This design was run with a modified .lib file in place of the original IHP SG13G2 PDK's. Gate delays, capacitances and power were changed (see the excerpt below), so these are not the results of the original IHP SG13G2. The PDK's .lef, .gds and wire RC files are unchanged.

$ cat src/rtl/imem_loader.sv
// -----------------------------------------------------------------------------
// imem_loader
//
// Boot-time instruction memory loader. Receives a little-endian byte stream
// (16-bit word count N, then N 32-bit words, LSB first) over a valid/ready
// handshake. It writes each assembled word to consecutive word-aligned
// addresses starting at 0, and holds the core in reset until the image is in
// memory.
//
// Ports:
//   clk_i       system clock, rising edge
//   rst_i       asynchronous active-high reset
//   rx_data_i   stream byte
//   rx_valid_i  rx_data_i holds a valid byte
//   rx_ready_o  loader accepts a byte this cycle
//   wr_en_o     instruction memory write strobe (one cycle per word)
//   wr_addr_o   byte address of the write, word aligned
//   wr_data_o   instruction word to write
//   core_rst_o  core reset, released once the load completes
//   done_o      image loaded (sticky until rst_i)
//   error_o     header word count exceeds capacity (sticky until rst_i)
// -----------------------------------------------------------------------------
module imem_loader #(
  parameter int AddressWidth = 10
) (
  input  logic                    clk_i,
  input  logic                    rst_i,
  input  logic [7:0]              rx_data_i,
  input  logic                    rx_valid_i,
  output logic                    rx_ready_o,
  output logic                    wr_en_o,
  output logic [AddressWidth-1:0] wr_addr_o,
  output logic [31:0]             wr_data_o,
  output logic                    core_rst_o,
  output logic                    done_o,
  output logic                    error_o
);

  localparam int IdxW = AddressWidth - 2;
  // Capacity in words, held in 17 bits so N == capacity compares cleanly.
  localparam logic [16:0] Capacity = 17'(2 ** IdxW);

  typedef enum logic [2:0] {
    S_IDLE,
    S_CNT_LO,
    S_CNT_HI,
    S_CHECK,
    S_WORD,
    S_WRITE,
    S_DONE,
    S_ERROR
  } state_t;

  state_t            state_q, state_d;
  logic [15:0]       cnt_q, cnt_d;
  logic [IdxW-1:0]   idx_q, idx_d;
  logic [1:0]        byte_q, byte_d;
  logic [31:0]       word_q, word_d;

  logic              rx_ready_q;
  logic              wr_en_q;
  logic [AddressWidth-1:0] wr_addr_q;
  logic [31:0]       wr_data_q;
  logic              core_rst_q;
  logic              done_q;
  logic              error_q;

  logic              accept;

  // The ready flag comes from a register, so the handshake never depends
  // combinationally on rx_valid_i.
  assign accept = rx_valid_i & rx_ready_q;

  always_comb begin
    state_d = state_q;
    cnt_d   = cnt_q;
    idx_d   = idx_q;
    byte_d  = byte_q;
    word_d  = word_q;
    unique case (state_q)
      S_IDLE: state_d = S_CNT_LO;
      S_CNT_LO: begin
        if (accept) begin
          cnt_d[7:0] = rx_data_i;
          state_d    = S_CNT_HI;
        end
      end
      S_CNT_HI: begin
        if (accept) begin
          cnt_d[15:8] = rx_data_i;
          state_d     = S_CHECK;
        end
      end
      S_CHECK: begin
        if (cnt_q == 16'd0) begin
          state_d = S_DONE;
        end else if ({1'b0, cnt_q} > Capacity) begin
          state_d = S_ERROR;
        end else begin
          idx_d   = '0;
          byte_d  = 2'd0;
          state_d = S_WORD;
        end
      end
      S_WORD: begin
        if (accept) begin
          word_d[{byte_q, 3'b000} +: 8] = rx_data_i;
          byte_d = byte_q + 2'd1;
          if (byte_q == 2'd3) state_d = S_WRITE;
        end
      end
      S_WRITE: begin
        // The index may wrap to 0 after the last word of a full image; it is
        // never used again because the next state is DONE.
        idx_d = idx_q + 1'b1;
        if (17'(idx_q) + 17'd1 == {1'b0, cnt_q}) begin
          state_d = S_DONE;
        end else begin
          byte_d  = 2'd0;
          state_d = S_WORD;
        end
      end
      S_DONE:  state_d = S_DONE;
      S_ERROR: state_d = S_ERROR;
      default: state_d = S_IDLE;
    endcase
  end

  // Outputs are registered from the next state so each one is valid in the
  // same cycle that the FSM occupies the matching state.
  always_ff @(posedge clk_i or posedge rst_i) begin
    if (rst_i) begin
      state_q    <= S_IDLE;
      cnt_q      <= '0;
      idx_q      <= '0;
      byte_q     <= '0;
      word_q     <= '0;
      rx_ready_q <= 1'b0;
      wr_en_q    <= 1'b0;
      wr_addr_q  <= '0;
      wr_data_q  <= '0;
      core_rst_q <= 1'b1;
      done_q     <= 1'b0;
      error_q    <= 1'b0;
    end else begin
      state_q    <= state_d;
      cnt_q      <= cnt_d;
      idx_q      <= idx_d;
      byte_q     <= byte_d;
      word_q     <= word_d;
      rx_ready_q <= (state_d == S_CNT_LO) || (state_d == S_CNT_HI) ||
                    (state_d == S_WORD);
      wr_en_q    <= (state_d == S_WRITE);
      if (state_q == S_WORD && state_d == S_WRITE) begin
        wr_addr_q <= {idx_q, 2'b00};
        wr_data_q <= word_d;
      end
      core_rst_q <= (state_d != S_DONE);
      done_q     <= (state_d == S_DONE);
      error_q    <= (state_d == S_ERROR);
    end
  end

  assign rx_ready_o = rx_ready_q;
  assign wr_en_o    = wr_en_q;
  assign wr_addr_o  = wr_addr_q;
  assign wr_data_o  = wr_data_q;
  assign core_rst_o = core_rst_q;
  assign done_o     = done_q;
  assign error_o    = error_q;

endmodule

$ cat config.mk
export PLATFORM = ihp-sg13g2
export DESIGN_NAME = imem_loader
export DESIGN_NICKNAME = d
export VERILOG_FILES = /design/src/rtl/imem_loader.sv
export SDC_FILE = /design/constraint.sdc
export NUM_CORES = 1
export LEC_CHECK = 0
export BUFFER_PORTS_ARGS = -buffer_cell sg13g2_buf_2
export CAP_MARGIN = 15
export CORE_MARGIN = 24
export CORE_UTILIZATION = 56
export DETAILED_ROUTE_END_ITERATION = 8
export GPL_ROUTABILITY_DRIVEN = 0
export LIB_FILES = /design/modified/sg13g2_stdcell_typ_1p20V_25C.lib
export PLACE_DENSITY = 0.84
export SYNTH_ARGS = -nofsm -noshare
export SYNTH_HDL_FRONTEND = slang
export SYNTH_SLANG_ARGS = --single-unit
$ cat constraint.sdc
create_clock -name clk_i -period 3 [get_ports clk_i]
set_input_delay 0.6 -clock clk_i [delete_from_list [all_inputs] [get_ports clk_i]]
set_output_delay 0.6 -clock clk_i [all_outputs]
set_load 0.01 [all_outputs]
$ cat ihp-sg13g2_excerpts/config.mk
# From ihp-sg13g2/config.mk (excerpt)
# The design's config.mk overrides what is set with ?=.
export DONT_USE_CELLS += \
sg13g2_lgcp_1 \
sg13g2_sighold \
sg13g2_slgcp_1 \
sg13g2_dfrbp_2
export IO_PLACER_V ?= Metal2
export IO_PLACER_H ?= Metal3
export CORE_MARGIN ?= 17.5
export PLACE_DENSITY ?= 0.65
export MIN_ROUTING_LAYER    ?= Metal2
export MAX_ROUTING_LAYER    ?= Metal5
$ cat ihp-sg13g2_excerpts/tech.lef
# From ihp-sg13g2/lef/sg13g2_tech.lef (excerpt)
LAYER Metal1
  TYPE ROUTING ;
  DIRECTION HORIZONTAL ;
  PITCH 0.42 ;
  WIDTH 0.16 ;
END Metal1
LAYER Metal2
  TYPE ROUTING ;
  DIRECTION VERTICAL ;
  PITCH 0.48 ;
  WIDTH 0.20 ;
END Metal2
LAYER Metal3
  TYPE ROUTING ;
  DIRECTION HORIZONTAL ;
  PITCH 0.42 ;
  WIDTH 0.20 ;
END Metal3
LAYER Metal4
  TYPE ROUTING ;
  DIRECTION VERTICAL ;
  PITCH 0.48 ;
  WIDTH 0.20 ;
END Metal4
LAYER Metal5
  TYPE ROUTING ;
  DIRECTION HORIZONTAL ;
  PITCH 0.42 ;
  WIDTH 0.20 ;
END Metal5
# From ihp-sg13g2/lef/sg13g2_stdcell.lef (excerpt)
SITE CoreSite
  CLASS CORE ;
  SIZE 0.48 BY 3.78 ;
END CoreSite
$ cat ihp-sg13g2_excerpts/setRC.tcl
# From ihp-sg13g2/setRC.tcl (excerpt)
# kohm/um and pF/um, for estimates until the routed wires are extracted.
set_layer_rc -layer Metal2 -resistance 2.53519E-03 -capacitance 1.69121E-04
set_layer_rc -layer Metal3 -resistance 1.54329E-03 -capacitance 1.82832E-04
set_layer_rc -layer Metal4 -resistance 6.31424E-04 -capacitance 1.66454E-04
set_layer_rc -layer Metal5 -resistance 6.84051E-04 -capacitance 8.57431E-05
set_wire_rc -signal -resistance 2.07259E-03 -capacitance 1.73072E-04
set_wire_rc -clock -resistance 2.48603E-03 -capacitance 1.44812E-04
$ cat ihp-sg13g2_excerpts/modified/cells.lib
/* modified .lib (not the original values) */
/* An excerpt, not the whole library; the values are the modified ones that the flow read. Cells:
   for some kinds of gate, the type with the most instances after synthesis of run 1. Some cells of
   the worst setup path after synthesis of run 1 are included. Some of that path's arcs have their
   delay table, with only the index points near the path's slews and loads. Of an arc's conditions,
   only those that set its delay on the path are kept. The other tables are samples, cut to their
   first index points. Other cells, attributes and tables are omitted. */
/* /design/modified/sg13g2_stdcell_typ_1p20V_25C.lib (modified) */
library (sg13g2_stdcell_typ_1p20V_25C) {
  delay_model : table_lookup;
  capacitive_load_unit (1,pf);
  leakage_power_unit : "1pW";
  time_unit : "1ns";
  voltage_unit : "1V";
  nom_voltage : 1.2;
  power_lut_template (POWER_7x7ds1) {
    variable_1 : input_transition_time;
    variable_2 : total_output_net_capacitance;
  }
  lu_table_template (TIMING_DELAY_7x7ds1) {
    variable_1 : input_net_transition;
    variable_2 : total_output_net_capacitance;
  }
  power_lut_template (passive_POWER_7x1ds1) {
    variable_1 : input_transition_time;
  }
  cell (sg13g2_a21o_1) {
    area : 12.7008;
    cell_leakage_power : 150.381;
    pin (X) {
      direction : "output";
      function : "((A1*A2)+B1)";
      max_capacitance : 0.3;
      timing () {
        related_pin : "A1";
        timing_sense : positive_unate;
        timing_type : combinational;
        cell_rise (TIMING_DELAY_7x7ds1) {
          index_1 ("0.0186, 0.0966");
          index_2 ("0.001, 0.0234, 0.039");
          values ( \
            "0.0807687, 0.15146, 0.195473", \
            "0.116643, 0.187459, 0.231451" \
          );
        }
      }
    }
    pin (A1) {
      direction : "input";
      capacitance : 0.00307087;
      rise_capacitance : 0.00306228;
      fall_capacitance : 0.00307946;
    }
    pin (A2) {
      direction : "input";
      capacitance : 0.00317229;
      rise_capacitance : 0.00322207;
      fall_capacitance : 0.00312251;
    }
    pin (B1) {
      direction : "input";
      capacitance : 0.00297374;
      rise_capacitance : 0.00304643;
      fall_capacitance : 0.00290106;
    }
  }
  cell (sg13g2_and2_1) {
    area : 9.072;
    cell_leakage_power : 180.269;
    pin (X) {
      direction : "output";
      function : "(A*B)";
      max_capacitance : 0.3;
      timing () {
        related_pin : "A";
        timing_sense : positive_unate;
        timing_type : combinational;
        cell_rise (TIMING_DELAY_7x7ds1) {
          index_1 ("0.0186, 0.0966");
          index_2 ("0.001, 0.0234, 0.039");
          values ( \
            "0.0424304, 0.0864525, 0.114422", \
            "0.0630318, 0.107677, 0.135598" \
          );
        }
      }
    }
    pin (A) {
      direction : "input";
      capacitance : 0.00203405;
      rise_capacitance : 0.0020355;
      fall_capacitance : 0.00203259;
    }
    pin (B) {
      direction : "input";
      capacitance : 0.0020289;
      rise_capacitance : 0.0020716;
      fall_capacitance : 0.00198619;
    }
  }
  cell (sg13g2_buf_1) {
    area : 7.2576;
    cell_leakage_power : 132.38;
    pin (X) {
      direction : "output";
      function : "A";
      max_capacitance : 0.3;
      timing () {
        related_pin : "A";
        timing_sense : positive_unate;
        timing_type : combinational;
        cell_rise (TIMING_DELAY_7x7ds1) {
          index_1 ("0.0186, 0.0966");
          index_2 ("0.001, 0.0234, 0.039");
          values ( \
            "0.0521859, 0.121081, 0.166836", \
            "0.087123, 0.156689, 0.202519" \
          );
        }
      }
    }
    pin (A) {
      direction : "input";
      capacitance : 0.00178808;
      rise_capacitance : 0.00181126;
      fall_capacitance : 0.0017649;
    }
  }
  cell (sg13g2_buf_8) {
    area : 23.5872;
    pin (X) {
      direction : "output";
      function : "A";
      max_capacitance : 2.4;
      timing () {
        related_pin : "A";
        timing_sense : positive_unate;
        timing_type : combinational;
        cell_rise (TIMING_DELAY_7x7ds1) {
          index_1 ("0.0186, 0.0966");
          index_2 ("0.001, 0.1872");
          values ( \
            "0.0586639, 0.135147", \
            "0.0983624, 0.17608" \
          );
        }
      }
    }
    pin (A) {
      direction : "input";
      capacitance : 0.00676697;
      rise_capacitance : 0.00687999;
      fall_capacitance : 0.00665395;
    }
  }
  cell (sg13g2_dfrbpq_1) {
    area : 48.9888;
    cell_leakage_power : 433.939;
    pin (Q) {
      direction : "output";
      function : "IQ";
      max_capacitance : 0.3;
      timing () {
        related_pin : "CLK";
        timing_sense : non_unate;
        timing_type : rising_edge;
        cell_rise (TIMING_DELAY_7x7ds1) {
          index_1 ("0.0186, 0.0966, 0.174");
          index_2 ("0.001, 0.0234");
          values ( \
            "0.143807, 0.203832", \
            "0.178372, 0.238926", \
            "0.201988, 0.26243" \
          );
        }
      }
    }
    pin (CLK) {
      direction : "input";
      capacitance : 0.0026312;
      rise_capacitance : 0.00282088;
      fall_capacitance : 0.00240989;
      internal_power () {
        rise_power (passive_POWER_7x1ds1) {
          index_1 ("0.0186, 0.0966, 0.174");
          values ( \
            "0.00916884, 0.00884821, 0.00887013" \
          );
        }
      }
    }
    pin (D) {
      direction : "input";
      capacitance : 0.00134864;
      rise_capacitance : 0.00133905;
      fall_capacitance : 0.00135823;
    }
    pin (RESET_B) {
      direction : "input";
      capacitance : 0.00483233;
      rise_capacitance : 0.00484176;
      fall_capacitance : 0.00482446;
    }
    ff (IQ,IQN) {
      clear : "RESET_B'";
      clocked_on : "CLK";
      next_state : "D";
    }
  }
  cell (sg13g2_inv_1) {
    area : 5.4432;
    cell_leakage_power : 84.4243;
    pin (Y) {
      direction : "output";
      function : "!(A)";
      max_capacitance : 0.3;
      timing () {
        related_pin : "A";
        timing_sense : negative_unate;
        timing_type : combinational;
        cell_rise (TIMING_DELAY_7x7ds1) {
          index_1 ("0.0186, 0.0966");
          index_2 ("0.001, 0.0234, 0.039");
          values ( \
            "0.0213873, 0.0882928, 0.133262", \
            "0.0414267, 0.132474, 0.179236" \
          );
        }
      }
    }
    pin (A) {
      direction : "input";
      capacitance : 0.00295347;
      rise_capacitance : 0.00300678;
      fall_capacitance : 0.00290018;
    }
  }
  cell (sg13g2_mux2_1) {
    area : 18.144;
    cell_leakage_power : 352.265;
    pin (X) {
      direction : "output";
      function : "(!S*A0)+(S*A1)";
      max_capacitance : 0.3;
      timing () {
        related_pin : "S";
        timing_sense : negative_unate;
        timing_type : combinational;
        when : "(A0 * !A1)";
        cell_fall (TIMING_DELAY_7x7ds1) {
          index_1 ("0.0186, 0.0966");
          index_2 ("0.001, 0.0234");
          values ( \
            "0.0887085, 0.130998", \
            "0.110075, 0.152318" \
          );
        }
      }
      internal_power () {
        related_pin : "S";
        rise_power (POWER_7x7ds1) {
          index_1 ("0.0186, 0.0966, 0.174");
          index_2 ("0.001, 0.0234, 0.039");
          values ( \
            "0.0144321, 0.0150372, 0.0150809", \
            "0.0142868, 0.0148613, 0.0149542", \
            "0.0142372, 0.0146991, 0.0147971" \
          );
        }
      }
    }
    pin (A0) {
      direction : "input";
      capacitance : 0.00325324;
      rise_capacitance : 0.00330292;
      fall_capacitance : 0.00320355;
    }
    pin (A1) {
      direction : "input";
      capacitance : 0.00337499;
      rise_capacitance : 0.00342447;
      fall_capacitance : 0.00332551;
    }
    pin (S) {
      direction : "input";
      capacitance : 0.00590886;
      rise_capacitance : 0.00596301;
      fall_capacitance : 0.00585472;
    }
  }
  cell (sg13g2_nand2_1) {
    area : 7.2576;
    cell_leakage_power : 79.6207;
    pin (Y) {
      direction : "output";
      function : "!(A*B)";
      max_capacitance : 0.3;
    }
    pin (A) {
      direction : "input";
      capacitance : 0.00300137;
      rise_capacitance : 0.00304475;
      fall_capacitance : 0.00295799;
    }
    pin (B) {
      direction : "input";
      capacitance : 0.00309724;
      rise_capacitance : 0.00321987;
      fall_capacitance : 0.00297461;
    }
  }
  cell (sg13g2_nand3_1) {
    area : 9.072;
    pin (Y) {
      direction : "output";
      function : "!(A*B*C)";
      max_capacitance : 0.3;
      timing () {
        related_pin : "B";
        timing_sense : negative_unate;
        timing_type : combinational;
        cell_fall (TIMING_DELAY_7x7ds1) {
          index_1 ("0.0186, 0.0966");
          index_2 ("0.001, 0.0234, 0.039");
          values ( \
            "0.043185, 0.152801, 0.228132", \
            "0.0642337, 0.180683, 0.256393" \
          );
        }
      }
    }
    pin (A) {
      direction : "input";
      capacitance : 0.00299496;
      rise_capacitance : 0.00303237;
      fall_capacitance : 0.00295755;
    }
    pin (B) {
      direction : "input";
      capacitance : 0.00312987;
      rise_capacitance : 0.00323951;
      fall_capacitance : 0.00302023;
    }
    pin (C) {
      direction : "input";
      capacitance : 0.00309834;
      rise_capacitance : 0.00322426;
      fall_capacitance : 0.00297241;
    }
  }
  cell (sg13g2_nor2_1) {
    area : 7.2576;
    cell_leakage_power : 100.337;
    pin (Y) {
      direction : "output";
      function : "!(A+B)";
      max_capacitance : 0.3;
      timing () {
        related_pin : "B";
        timing_sense : negative_unate;
        timing_type : combinational;
        cell_rise (TIMING_DELAY_7x7ds1) {
          index_1 ("0.0186, 0.0966");
          index_2 ("0.001, 0.0234");
          values ( \
            "0.0212662, 0.10073", \
            "0.034991, 0.121913" \
          );
        }
      }
    }
    pin (A) {
      direction : "input";
      capacitance : 0.00322312;
      rise_capacitance : 0.00319291;
      fall_capacitance : 0.00325333;
    }
    pin (B) {
      direction : "input";
      capacitance : 0.0030942;
      rise_capacitance : 0.00317234;
      fall_capacitance : 0.00301606;
    }
  }
  cell (sg13g2_o21ai_1) {
    area : 9.072;
    cell_leakage_power : 82.316;
    pin (Y) {
      direction : "output";
      function : "!((A1+A2)*B1)";
      max_capacitance : 0.3;
      timing () {
        related_pin : "A1";
        timing_sense : negative_unate;
        timing_type : combinational;
        cell_rise (TIMING_DELAY_7x7ds1) {
          index_1 ("0.0186, 0.0966, 0.174");
          index_2 ("0.001, 0.0234");
          values ( \
            "0.0407733, 0.136412", \
            "0.0581625, 0.15618", \
            "0.0694692, 0.173097" \
          );
        }
      }
      internal_power () {
        related_pin : "B1";
        rise_power (POWER_7x7ds1) {
          index_1 ("0.0186, 0.0966, 0.174");
          index_2 ("0.001, 0.0234, 0.039");
          values ( \
            "0.00153626, 0.00200214, 0.00199522", \
            "0.00139714, 0.00178803, 0.00182338", \
            "0.00153165, 0.00165681, 0.0017805" \
          );
        }
      }
    }
    pin (A1) {
      direction : "input";
      capacitance : 0.00313554;
      rise_capacitance : 0.00322169;
      fall_capacitance : 0.0030494;
    }
    pin (A2) {
      direction : "input";
      capacitance : 0.00310676;
      rise_capacitance : 0.00328061;
      fall_capacitance : 0.0029329;
    }
    pin (B1) {
      direction : "input";
      capacitance : 0.00298496;
      rise_capacitance : 0.00306865;
      fall_capacitance : 0.00290127;
    }
  }
  cell (sg13g2_or3_2) {
    area : 14.5152;
    cell_leakage_power : 122.677;
    pin (X) {
      direction : "output";
      function : "(A+B+C)";
      max_capacitance : 0.6;
      timing () {
        related_pin : "A";
        timing_sense : positive_unate;
        timing_type : combinational;
        cell_rise (TIMING_DELAY_7x7ds1) {
          index_1 ("0.0186, 0.0966, 0.174");
          index_2 ("0.001, 0.0468");
          values ( \
            "0.0610643, 0.121463", \
            "0.0969609, 0.157939", \
            "0.122679, 0.185321" \
          );
        }
      }
    }
    pin (A) {
      direction : "input";
      capacitance : 0.0026374;
      rise_capacitance : 0.00264586;
      fall_capacitance : 0.00262894;
    }
    pin (B) {
      direction : "input";
      capacitance : 0.00257197;
      rise_capacitance : 0.00260746;
      fall_capacitance : 0.00253648;
    }
    pin (C) {
      direction : "input";
      capacitance : 0.00244464;
      rise_capacitance : 0.0025449;
      fall_capacitance : 0.00234439;
    }
  }
  cell (sg13g2_tielo) {
    area : 7.2576;
    cell_leakage_power : 60.7404;
    pin (L_LO) {
      direction : "output";
      function : "0";
    }
  }
  cell (sg13g2_xnor2_1) {
    area : 14.5152;
    cell_leakage_power : 204.505;
    pin (Y) {
      direction : "output";
      function : "!(A^B)";
      max_capacitance : 0.3;
      timing () {
        related_pin : "A";
        timing_sense : non_unate;
        timing_type : combinational;
        cell_rise (TIMING_DELAY_7x7ds1) {
          index_1 ("0.0186, 0.0966, 0.174");
          index_2 ("0.001, 0.0234");
          values ( \
            "0.0440608, 0.150996", \
            "0.0663696, 0.177052", \
            "0.0802282, 0.199557" \
          );
        }
      }
    }
    pin (A) {
      direction : "input";
      capacitance : 0.00618397;
      rise_capacitance : 0.00622048;
      fall_capacitance : 0.00614746;
    }
    pin (B) {
      direction : "input";
      capacitance : 0.00559714;
      rise_capacitance : 0.00562057;
      fall_capacitance : 0.00557371;
    }
  }
}
The following results are with the modified .lib, not the original.
**Cells and area after synthesis of run 1, for the excerpt's cell types**

Instances and area:

| library cell | count | area of all instances (µm²) |
|---|---|---|
| dfrbpq_1 | 98 | 4,800.9 |
| mux2_1 | 78 | 1,415.2 |
| buf_1 | 18 | 130.6 |
| o21ai_1 | 17 | 154.2 |
| nor2_1 | 13 | 94.3 |
| nand2_1 | 10 | 72.6 |
| inv_1 | 10 | 54.4 |
| nand3_1 | 9 | 81.6 |
| xnor2_1 | 6 | 87.1 |
| a21o_1 | 6 | 76.2 |
| and2_1 | 6 | 54.4 |
| buf_8 | 4 | 94.3 |
| or3_2 | 2 | 29.0 |
| tielo | 1 | 7.3 |
| other types (21) | 58 | 678.5 |
| total | 336 | 7,830.8 |

**Slew, load and delay along the worst setup path after synthesis of run 1**

OpenSTA, ideal clock, no wires.

- Path kind: in2reg
- Input arrival: 0.6000 ns

Arcs:

| library cell | timing arc | edge in and out | input transition (ns) | load (pF) | cell delay (ns) |
|---|---|---|---|---|---|
| nand2_1 | A -> Y | rise -> fall | 0.0000 | 0.0159 | 0.0682 |
| nor2_1 | B -> Y | fall -> rise | 0.0832 | 0.0067 | 0.0545 |
| nand3_1 | B -> Y | rise -> fall | 0.0504 | 0.0095 | 0.0943 |
| nor2_1 | B -> Y | fall -> rise | 0.0866 | 0.0018 | 0.0364 |
| buf_1 | A -> X | rise -> rise | 0.0288 | 0.0132 | 0.0943 |
| buf_8 | A -> X | rise -> rise | 0.0666 | 0.0606 | 0.1078 |
| buf_8 | A -> X | rise -> rise | 0.0472 | 0.0537 | 0.0950 |
| mux2_1 | S -> X | rise -> fall | 0.0430 | 0.0014 | 0.0961 |

- Data arrival time: 1.2465 ns
- Data required time: 2.8914 ns
- Path slack: 1.6450 ns

The following results are with the modified .lib, not the original.
==> results.txt, run 1 <==
Worst-margin pin slew: 384 ps
CTS root buf: buf_4
Vias in the first global route: 2839
Number of fill cells in the layout: 605
First drt pass iteration count: 4
Area grow syn2layout: 11.5%
DRC violations left: 0
# diodes: 0
H-tree Lvls: 4
FMAX: 0.609 GHz
Clock Sinks: 98
Skew-Pair Late Insertion Delay: 330 ps
Power Dens Cells: 444 mW/mm^2
Fin util: 65.2%
Clk buf depth: 2
Status: complete, but fails checks
Syn Std Cell Area: 0.00783 mm^2
Core area: 0.0134 mm^2
First-pass GRT wire length: 20.0 mm
FF+latch count, synth: 98
Crit Path Class: primary input to register
I/O pin count: 58
Setup TNS: 0 ps
Total CTS buffers: 17
Critical Path Source Type: primary input
Reg clk slew, reported paths: 40 ps
Worst path top cell family by delay: buffers and inverters
Area of the multi-input gates: 0.00266 mm^2
RSZ-0062 raised after global routing: no
Slowest CP cell: buf_1
Initial Utilization: 58.5%
Worst path arrival time: 1870 ps
Hold Vio Cnt, Final: 0
Worst Path Required: 3220 ps
Initial detailed-routing violation count: 175
Total setup buffers inserted after CTS: 0
Wire length per cell: 29.7 um
Gr ovfl total: 0
TritonCTS clock tree: built
Largest net degree at the start of global routing: 17
Reg area: 0.00480 mm^2
Register area share after synthesis: 61.3%
Most frequent cells in the layout: 98 x dfrbpq_1, 78 x mux2_1, 55 x buf_2
Number of buffers added on ports: 55
Violated checks: fanout limit
YS warnings: 1
Post-CTS Resized: 0
Number of max-fanout violations in the final report: 1
Critical-path maximum fanout: 8
Most common cell after layout, fill and taps aside: dfrbpq_1
Pins over their slew limit: 0
Layout net count: 424
Tcrit/Tclk final: 54.8%
Critical path cell sequence: buf_2, nand2_1, nor2_1, nand3_1, nor2_1, buf_1, buf_1, mux2_1
Share of layout cells above drive strength 1: 19.1%
# rows: 30
Final setup viols: 0
Area of the die: 0.0276 mm^2
Prevailing post-synth register cell: dfrbpq_1
DRT antenna net count: 0
Via count: 2701
Worst rel slew slack: 84.7%
Max-Cap Viols: 0
Post-DP HPWL: 9.44 mm
Post-synthesis area per instance: 23.3 um^2
Mapped Cells: 336
GRT Util Overall: 6.45%
# Taps: 0
Distinct cells, synth: 35
Hold crit path type: register to register
Detailed Route WL: 12.6 mm
Leak Pwr: 370 nW
Die Height: 166 um
Hold buffers post-CTS: 0
Buf/Inv on CP: 3
Initial antenna violation count: 0
Clk_skew: 5.82 ps
Vias per cell: 6.36
Die width: 166 um
Crit-path max cell delay: 280 ps
Worst vdd ir: 5.21 mV
Minimum clock period: 1640 ps
Crit end category: register
-- flip-flops by register name (all words and copies together), names as in the netlist --
name and flops:
byte_q 2, cnt_q 16, core_rst_o 1, done_o 1
error_o 1, idx_q 8, rx_ready_o 1, state_q 3
word_q 24, wr_addr_o 8, wr_data_o 32, wr_en_o 1
-- final timing paths --
path / startpoint / to / slack (ps) / cells after the start
worst max register to register: rx_ready_o / wr_data_o[22] / 1500 / 7
worst min-delay path: wr_data_o[24] / wr_data_o[24] / 260 / 1
worst max-delay path: rx_valid_i / wr_data_o[22] / 1360 / 8
max in group asynchronous: rst_i / wr_data_o[23] / 1590 / 6
worst min register to register: wr_data_o[24] / wr_data_o[24] / 260 / 1
min in group asynchronous: rst_i / cnt_q[5] / 540 / 2
-- layer usage --
metal	vias to the layer above	global-route usage, %	routed length (um)
Metal2	1231	17.0	6860
Metal1	1407	-	-
Metal5	-	0	0
Metal3	63	9.62	5400
Metal4	0	0	368
-- cells in the mapped netlist, drive strengths merged (5+ instances only) --
library cell | instances | area (um^2)
a21o | 6 | 76.2
and2 | 6 | 54.4
and3 | 5 | 63.5
buf | 31 | 312
dfrbpq | 98 | 4800
inv | 10 | 54.4
mux2 | 79 | 1440
nand2 | 12 | 94.3
nand3 | 9 | 81.6
nor2 | 13 | 94.3
nor2b | 7 | 63.5
o21ai | 17 | 154
xnor2 | 6 | 87.1
-- where the power goes --
| part | internal, mW | switching, mW |
|---|---|---|
| Sequential | 1.95 | 0.168 |
| Clock | 0.513 | 0.295 |
| Combinational | 0.623 | 0.323 |
-- cell type report --
cell class | instances | share of cell area, %
Inverter | 10 | 0.623
Tie cell | 2 | 0.166
Timing Repair Buffer | 88 | 8.46
Clock buffer | 17 | 4.49
Sequential cell | 98 | 55.0
Clock inverter | 14 | 0.873
Multi-Input combinational cell | 196 | 30.4
-- cells by family after synthesis --
family	Yosys count	share of synthesized area [%]
buffers and inverters	41	4.68
and+or+nand+nor	76	9.66
AOI/OAI and AO/OA	33	4.45
xor gates and xnor gates	8	1.48
other	1	0.0927
muxes	79	18.3
DFF	98	61.3
-- worst reg2reg max path: stages, from the launching register on --
cell and delay, ps:
dfrbpq_1 180, nand2_1 110, nor2_1 70, nand3_1 110, nor2_1 240, buf_1 270, buf_1 280, mux2_1 140
-- through the flow --
stage	hold WS, ps	cells	power [mW]	setup slack [ps]	area, um^2
2_1_floorplan	243	337	2.80	563	7840
3_3_place_gp	250	394	3.06	1090	8260
3_5_place_dp	251	394	3.10	1020	8260
4_1_cts	261	425	3.92	1370	8730
5_1_grt	269	425	4.07	1310	8730
6_report	258	425	3.88	1360	8730
(Power assumes the default switching activity.)
==> run 2, diff against run 1 <==
--- a/config.mk
+++ b/config.mk
@@ -8,11 +8,11 @@
 export BUFFER_PORTS_ARGS = -buffer_cell sg13g2_buf_2
 export CAP_MARGIN = 15
 export CORE_MARGIN = 24
-export CORE_UTILIZATION = 56
+export CORE_UTILIZATION = 51
 export DETAILED_ROUTE_END_ITERATION = 8
 export GPL_ROUTABILITY_DRIVEN = 0
 export LIB_FILES = /design/modified/sg13g2_stdcell_typ_1p20V_25C.lib
-export PLACE_DENSITY = 0.84
+export PLACE_DENSITY = 0.8
 export SYNTH_ARGS = -nofsm -noshare
 export SYNTH_HDL_FRONTEND = slang
 export SYNTH_SLANG_ARGS = --single-unit
==> constraint.sdc (replaced) <==
create_clock -name clk_i -period 1.35 [get_ports clk_i]
set_input_delay 0.27 -clock clk_i [delete_from_list [all_inputs] [get_ports clk_i]]
set_output_delay 0.27 -clock clk_i [all_outputs]
set_load 0.01 [all_outputs]
The following results are with the modified .lib, not the original.
==> run 2 against run 1 <==
Wire length is essentially flat. Setup slack lost 1100 ps. Via count is 0.52% lower. Largest cell class unchanged. Register-to-register slack lost 1300 ps. Combinational power up 120%. The flow still finishes with violations (fanout limit). Global-route usage down 0.42 points.
==> results.txt, run 2 (synthesis results as in run 1) <==
First-pass GRT wire length: 19.7 mm
Total CTS buffers: 17
Gr ovfl total: 0
Worst-margin pin slew: 293 ps
Metal4 Wirelength: 202 um
Wire length per cell: 29.5 um
Crit end category: register
RSZ-0062 raised after global routing: no
# Taps: 0
Hold crit path type: primary input to register
H-tree Lvls: 4
Leak Pwr: 469 nW
Largest net degree at the start of global routing: 17
Crit Path Class: register to register
DRT antenna net count: 0
Total Power: 8.63 mW
Via count: 2687
Most common cell after layout, fill and taps aside: dfrbpq_1
Post-DP HPWL: 9.65 mm
Non-Filler Instances: 429
Hold buffers post-CTS: 0
Initial Utilization: 52.3%
Post-CTS Resized: 0
Clk buf depth: 2
Vias per cell: 6.26
Skew-Pair Late Insertion Delay: 330 ps
Die Height: 172 um
Area of the die: 0.0296 mm^2
Final setup viols: 0
Setup TNS: 0 ps
Initial antenna violation count: 0
Number of buffers added on ports: 55
Worst rel slew slack: 88.3%
Metal2 Wirelength: 6.97 mm
Worst path arrival time: 1360 ps
Metal3 wire len: 5.47 mm
Violated checks: fanout limit
Detailed Route WL: 12.6 mm
I/O pin count: 58
Reg clk slew, reported paths: 40 ps
Layout net count: 428
# rows: 32
Vias in the first global route: 2839
TritonCTS clock tree: built
Pins over their slew limit: 0
First drt pass iteration count: 4
FMAX: 0.878 GHz
Max-Cap Viols: 0
Total setup buffers inserted after CTS: 0
Minimum clock period: 1140 ps
Die width: 172 um
Fin util: 58.6%
DP Cell Count: 398
Share of layout cells above drive strength 1: 20.7%
Initial detailed-routing violation count: 157
Hold Vio Cnt, Final: 0
Tcrit/Tclk final: 84.4%
Status: complete, but fails checks
Power Dens Cells: 983 mW/mm^2
Worst Slack Setup Final: 211 ps
Worst Path Required: 1570 ps
Worst vdd ir: 12.4 mV
Number of max-fanout violations in the final report: 1
Core area: 0.0150 mm^2
Clk_skew: 3.56 ps
Critical Path Source Type: register
Largest register FFs: 32
# diodes: 0
CTS root buf: buf_4
Place WS: 87.9 ps
Most frequent cells in the layout: 98 x dfrbpq_1, 78 x mux2_1, 62 x buf_2
GRT Util Overall: 6.03%
Clock Sinks: 98
Area grow syn2layout: 12.1%
DRC violations left: 0
Critical-path maximum fanout: 8
## run 2: area by class of cell
| class | count | area [um^2] |
|---|---|---|
| fill | 736 | 6200 |
| sequential | 98 | 4800 |
| multi-input combinational | 196 | 2660 |
| timing repair buffer | 92 | 780 |
| clock buffer | 17 | 392 |
| clock inverter | 14 | 76.2 |
| inverter | 10 | 56.2 |
| tie | 2 | 14.5 |
## run 2: routing by layer
layer / vias up / part of all wire, % / global-route usage (%)
Metal5: - / 0 / 0
Metal4: 0 / 1.6 / 0
Metal3: 41 / 43 / 9.30
Metal2: 1230 / 55 / 15.5
Metal1: 1416 / - / -
## run 2: worst max-delay path: stages, from the launching register on
cell and delay [ps]:
dfrbpq_1 210, nor4_2 140, a21o_1 140, nand3_1 100
a21oi_2 140, nand2_2 190, mux2_1 120
## run 2: through the flow
step                      hold WS (ps)  instance area, um^2
after floorplan                    243                 7840
after global placement             250                 8310
after detailed placement           251                 8310
after CTS                          136                 8780
after global routing               118                 8780
final                              145                 8780
## run 2: final timing paths
check / from / endpoint / slack, ps / depth (start not counted)
setup / recovery: cnt_q[3] / word_q[22] / 210 / 6
hold / removal: rx_data_i[0] / cnt_q[8] / 150 / 3
setup reg to reg: cnt_q[3] / word_q[22] / 210 / 6
hold reg to reg: wr_addr_o[6] / wr_addr_o[6] / 260 / 1
max in group asynchronous: rst_i / word_q[9] / 680 / 4
min in group asynchronous: rst_i / byte_q[0] / 190 / 2
## run 2: where the power goes
part | internal, mW | switching, mW
combinational | 1.39 | 0.703
sequential | 4.34 | 0.376
clock | 1.14 | 0.672
==> run 3, diff against run 2 <==
--- a/config.mk
+++ b/config.mk
@@ -5,6 +5,7 @@
 export SDC_FILE = /design/constraint.sdc
 export NUM_CORES = 1
 export LEC_CHECK = 0
+export ABC_AREA = 1
 export BUFFER_PORTS_ARGS = -buffer_cell sg13g2_buf_2
 export CAP_MARGIN = 15
 export CORE_MARGIN = 24
==> constraint.sdc (replaced) <==
create_clock -name clk_i -period 0.95 [get_ports clk_i]
set_input_delay 0.19 -clock clk_i [delete_from_list [all_inputs] [get_ports clk_i]]
set_output_delay 0.19 -clock clk_i [all_outputs]
set_load 0.01 [all_outputs]
The following results are with the modified .lib, not the original.
==> run 3 against run 2 <==
Die area decreased by 0.49%. Register-to-register slack worse by 200 ps. First-iteration DRC count is 34% higher. The run still ends with fanout limit unresolved. Synthesized cell count grew 24%. Critical endpoint is now error_o. Worst hold slack lost 130 ps. Fmax is 21% higher. Synthesized area down 0.67%.
==> results.txt, run 3 <==
Status: complete, but fails checks
Violated checks: fanout limit
Post-synthesis area per instance: 18.7 um^2
TritonCTS clock tree: built
# Taps: 0
Setup TNS: 0 ps
Fin util: 62.9%
# rows: 32
Clk buf depth: 2
Prevailing post-synth register cell: dfrbpq_1
Hold Path Sink: wr_data_o[25]
Reg clk slew, reported paths: 40 ps
Worst rel slew slack: 90.7%
Most numerous cell in the Yosys netlist: dfrbpq_1
DRT antenna net count: 0
Critical Path Source Type: register
YS warnings: 1
Worst Slack Setup Final: 8.45 ps
Hold-critical path depth: 3
Dpl cell area: 0.00860 mm^2
First-pass GRT wire length: 21.4 mm
Post-synth top area share: 61.7%
Most frequent cells in the layout: 94 x dfrbpq_1, 82 x buf_2, 56 x nor2_1
Number of fill cells in the layout: 734
Worst vdd ir: 27.3 mV
First drt pass iteration count: 4
Area of the die: 0.0294 mm^2
Largest area contributor in the netlist: dfrbpq_1
RSZ-0062 raised after global routing: yes
Tcrit/Tclk final: 99.1%
R2R depth: 10
Initial antenna violation count: 0
Vias per cell: 5.68
Hold crit path type: primary input to register
Initial Utilization: 52.1%
Pins over their slew limit: 0
Area grow syn2layout: 20.6%
Hold WS: 19.0 ps
Hold Vio Cnt, Final: 0
CTS root buf: buf_4
Power Dens Cells: 1420 mW/mm^2
Number of max-fanout violations in the final report: 1
I/O pin count: 58
Final setup viols: 0
Via count: 3218
Reg area: 0.00481 mm^2
FF+latch count, synth: 98
Die width: 171 um
GRT Util Overall: 6.41%
Worst Path Required: 1180 ps
Vias in the first global route: 3286
Wire length per cell: 24.2 um
Largest register FFs: 32
H-tree Lvls: 4
Syn Std Cell Area: 0.00778 mm^2
Leak Pwr: 430 nW
Skew-Pair Late Insertion Delay: 340 ps
Post-DP HPWL: 10.4 mm
Total CTS buffers: 17
Worst-margin pin slew: 232 ps
Gr ovfl total: 0
Minimum clock period: 942 ps
Cell area after layout: 0.00938 mm^2
Core area: 0.0149 mm^2
Commonest cells post-synth: 98 x dfrbpq_1, 61 x nor2_1, 53 x nand2_1
Layout net count: 566
DP Cell Count: 532
Die Height: 171 um
Area of the multi-input gates: 0.00250 mm^2
Detailed Route WL: 13.7 mm
Total Power: 13.3 mW
Initial detailed-routing violation count: 210
Clock Sinks: 98
Max-Cap Viols: 0
Share of layout cells above drive strength 1: 26.8%
Critical-path maximum fanout: 6
Top cells by area in the synthesized netlist: dfrbpq_1 62%, o21ai_1 5.7%, nor2_1 5.7%
Non-Filler Instances: 567
# diodes: 0
Crit Path Class: register to register
Worst setup path start: idx_q[0]
Worst path arrival time: 1170 ps
Distinct cells, synth: 30
DRC violations left: 0
FMAX: 1.06 GHz
Reg2reg start: idx_q[0]
Clk_skew: 9.27 ps
Hold Crit Start: rx_data_i[1]
Number of buffers added on ports: 55
Largest net degree at the start of global routing: 17
Crit end category: register
R2R setup slack: 8 ps
Register area share after synthesis: 61.7%
Place WS: -55.2 ps
R2R Path End: error_o
Most common cell after layout, fill and taps aside: dfrbpq_1
Mapped Cells: 416
run 3: worst max path at each step:
| stage | slack, ps | cells past startpoint | endpoint |
|---|---|---|---|
| 2_1_floorplan | 60 | 10 | rx_ready_o |
| 3_3_place_gp | -0.1 | 7 | cnt_q[7] |
| 3_5_place_dp | -60 | 8 | cnt_q[11] |
| 5_1_grt | -80 | 13 | byte_q[0] |
| 4_1_cts | -8 | 9 | wr_data_o[23] |
| 6_report | 8 | 10 | error_o |
run 3: repair_timing:
item | in CTS | in global routing
hold endpoints to repair | 2 | 1
resized for setup | 10 | 47
hold buffers | 2 | 1
setup buffers | 0 | 1
endpoints found under the setup margin | 23 | 74
cloned | 0 | 0
pin swaps | 0 | 7
run 3: layout make-up:
cell class | instances | share of cell area, %
Clock inverter | 14 | 0.813
Tie cell | 2 | 0.155
Sequential cell | 98 | 51.3
Timing Repair Buffer | 137 | 14.0
Clock buffer | 17 | 4.18
Inverter | 45 | 2.92
Multi-Input combinational cell | 254 | 26.7
run 3: worst max-delay path, stage by stage (launching register included):
cell and delay, ps:
dfrbpq_2 190, nand2_2 70, nor3_2 90, nand2_2 80, nor3_2 80, nor3_1 40, nor3_1 70, nand2_2 50
nor2_2 70, o21ai_1 50, nor2_1 40
run 3: logic make-up (layout without fill, tap and decap cells):
logic type | Yosys count | in the layout | synth area share [%]
other | 1 | 2 | 0.0933
XOR/XNOR | 4 | 4 | 0.746
buffers and inverters | 63 | 213 | 7.00
AO/OA/AOI/OAI | 68 | 68 | 8.07
AND/OR/NAND/NOR | 157 | 157 | 16.5
multiplexers | 25 | 25 | 5.85
flip-flops | 98 | 98 | 61.7
run 3: layer usage:
metal / share of wire (%) / routed length [um] / GRT usage, %
Metal3: 41 / 5630 / 9.63
Metal5: 0 / 0 / 0
Metal4: 2.8 / 379 / 0.123
Metal2: 56 / 7690 / 16.7
run 3: report_power, final:
| group | switching [mW] | total, mW | internal [mW] |
|---|---|---|---|
| combinational | 1.74 | 3.67 | 1.93 |
| clock | 0.982 | 2.60 | 1.62 |
| sequential | 0.493 | 7.03 | 6.54 |
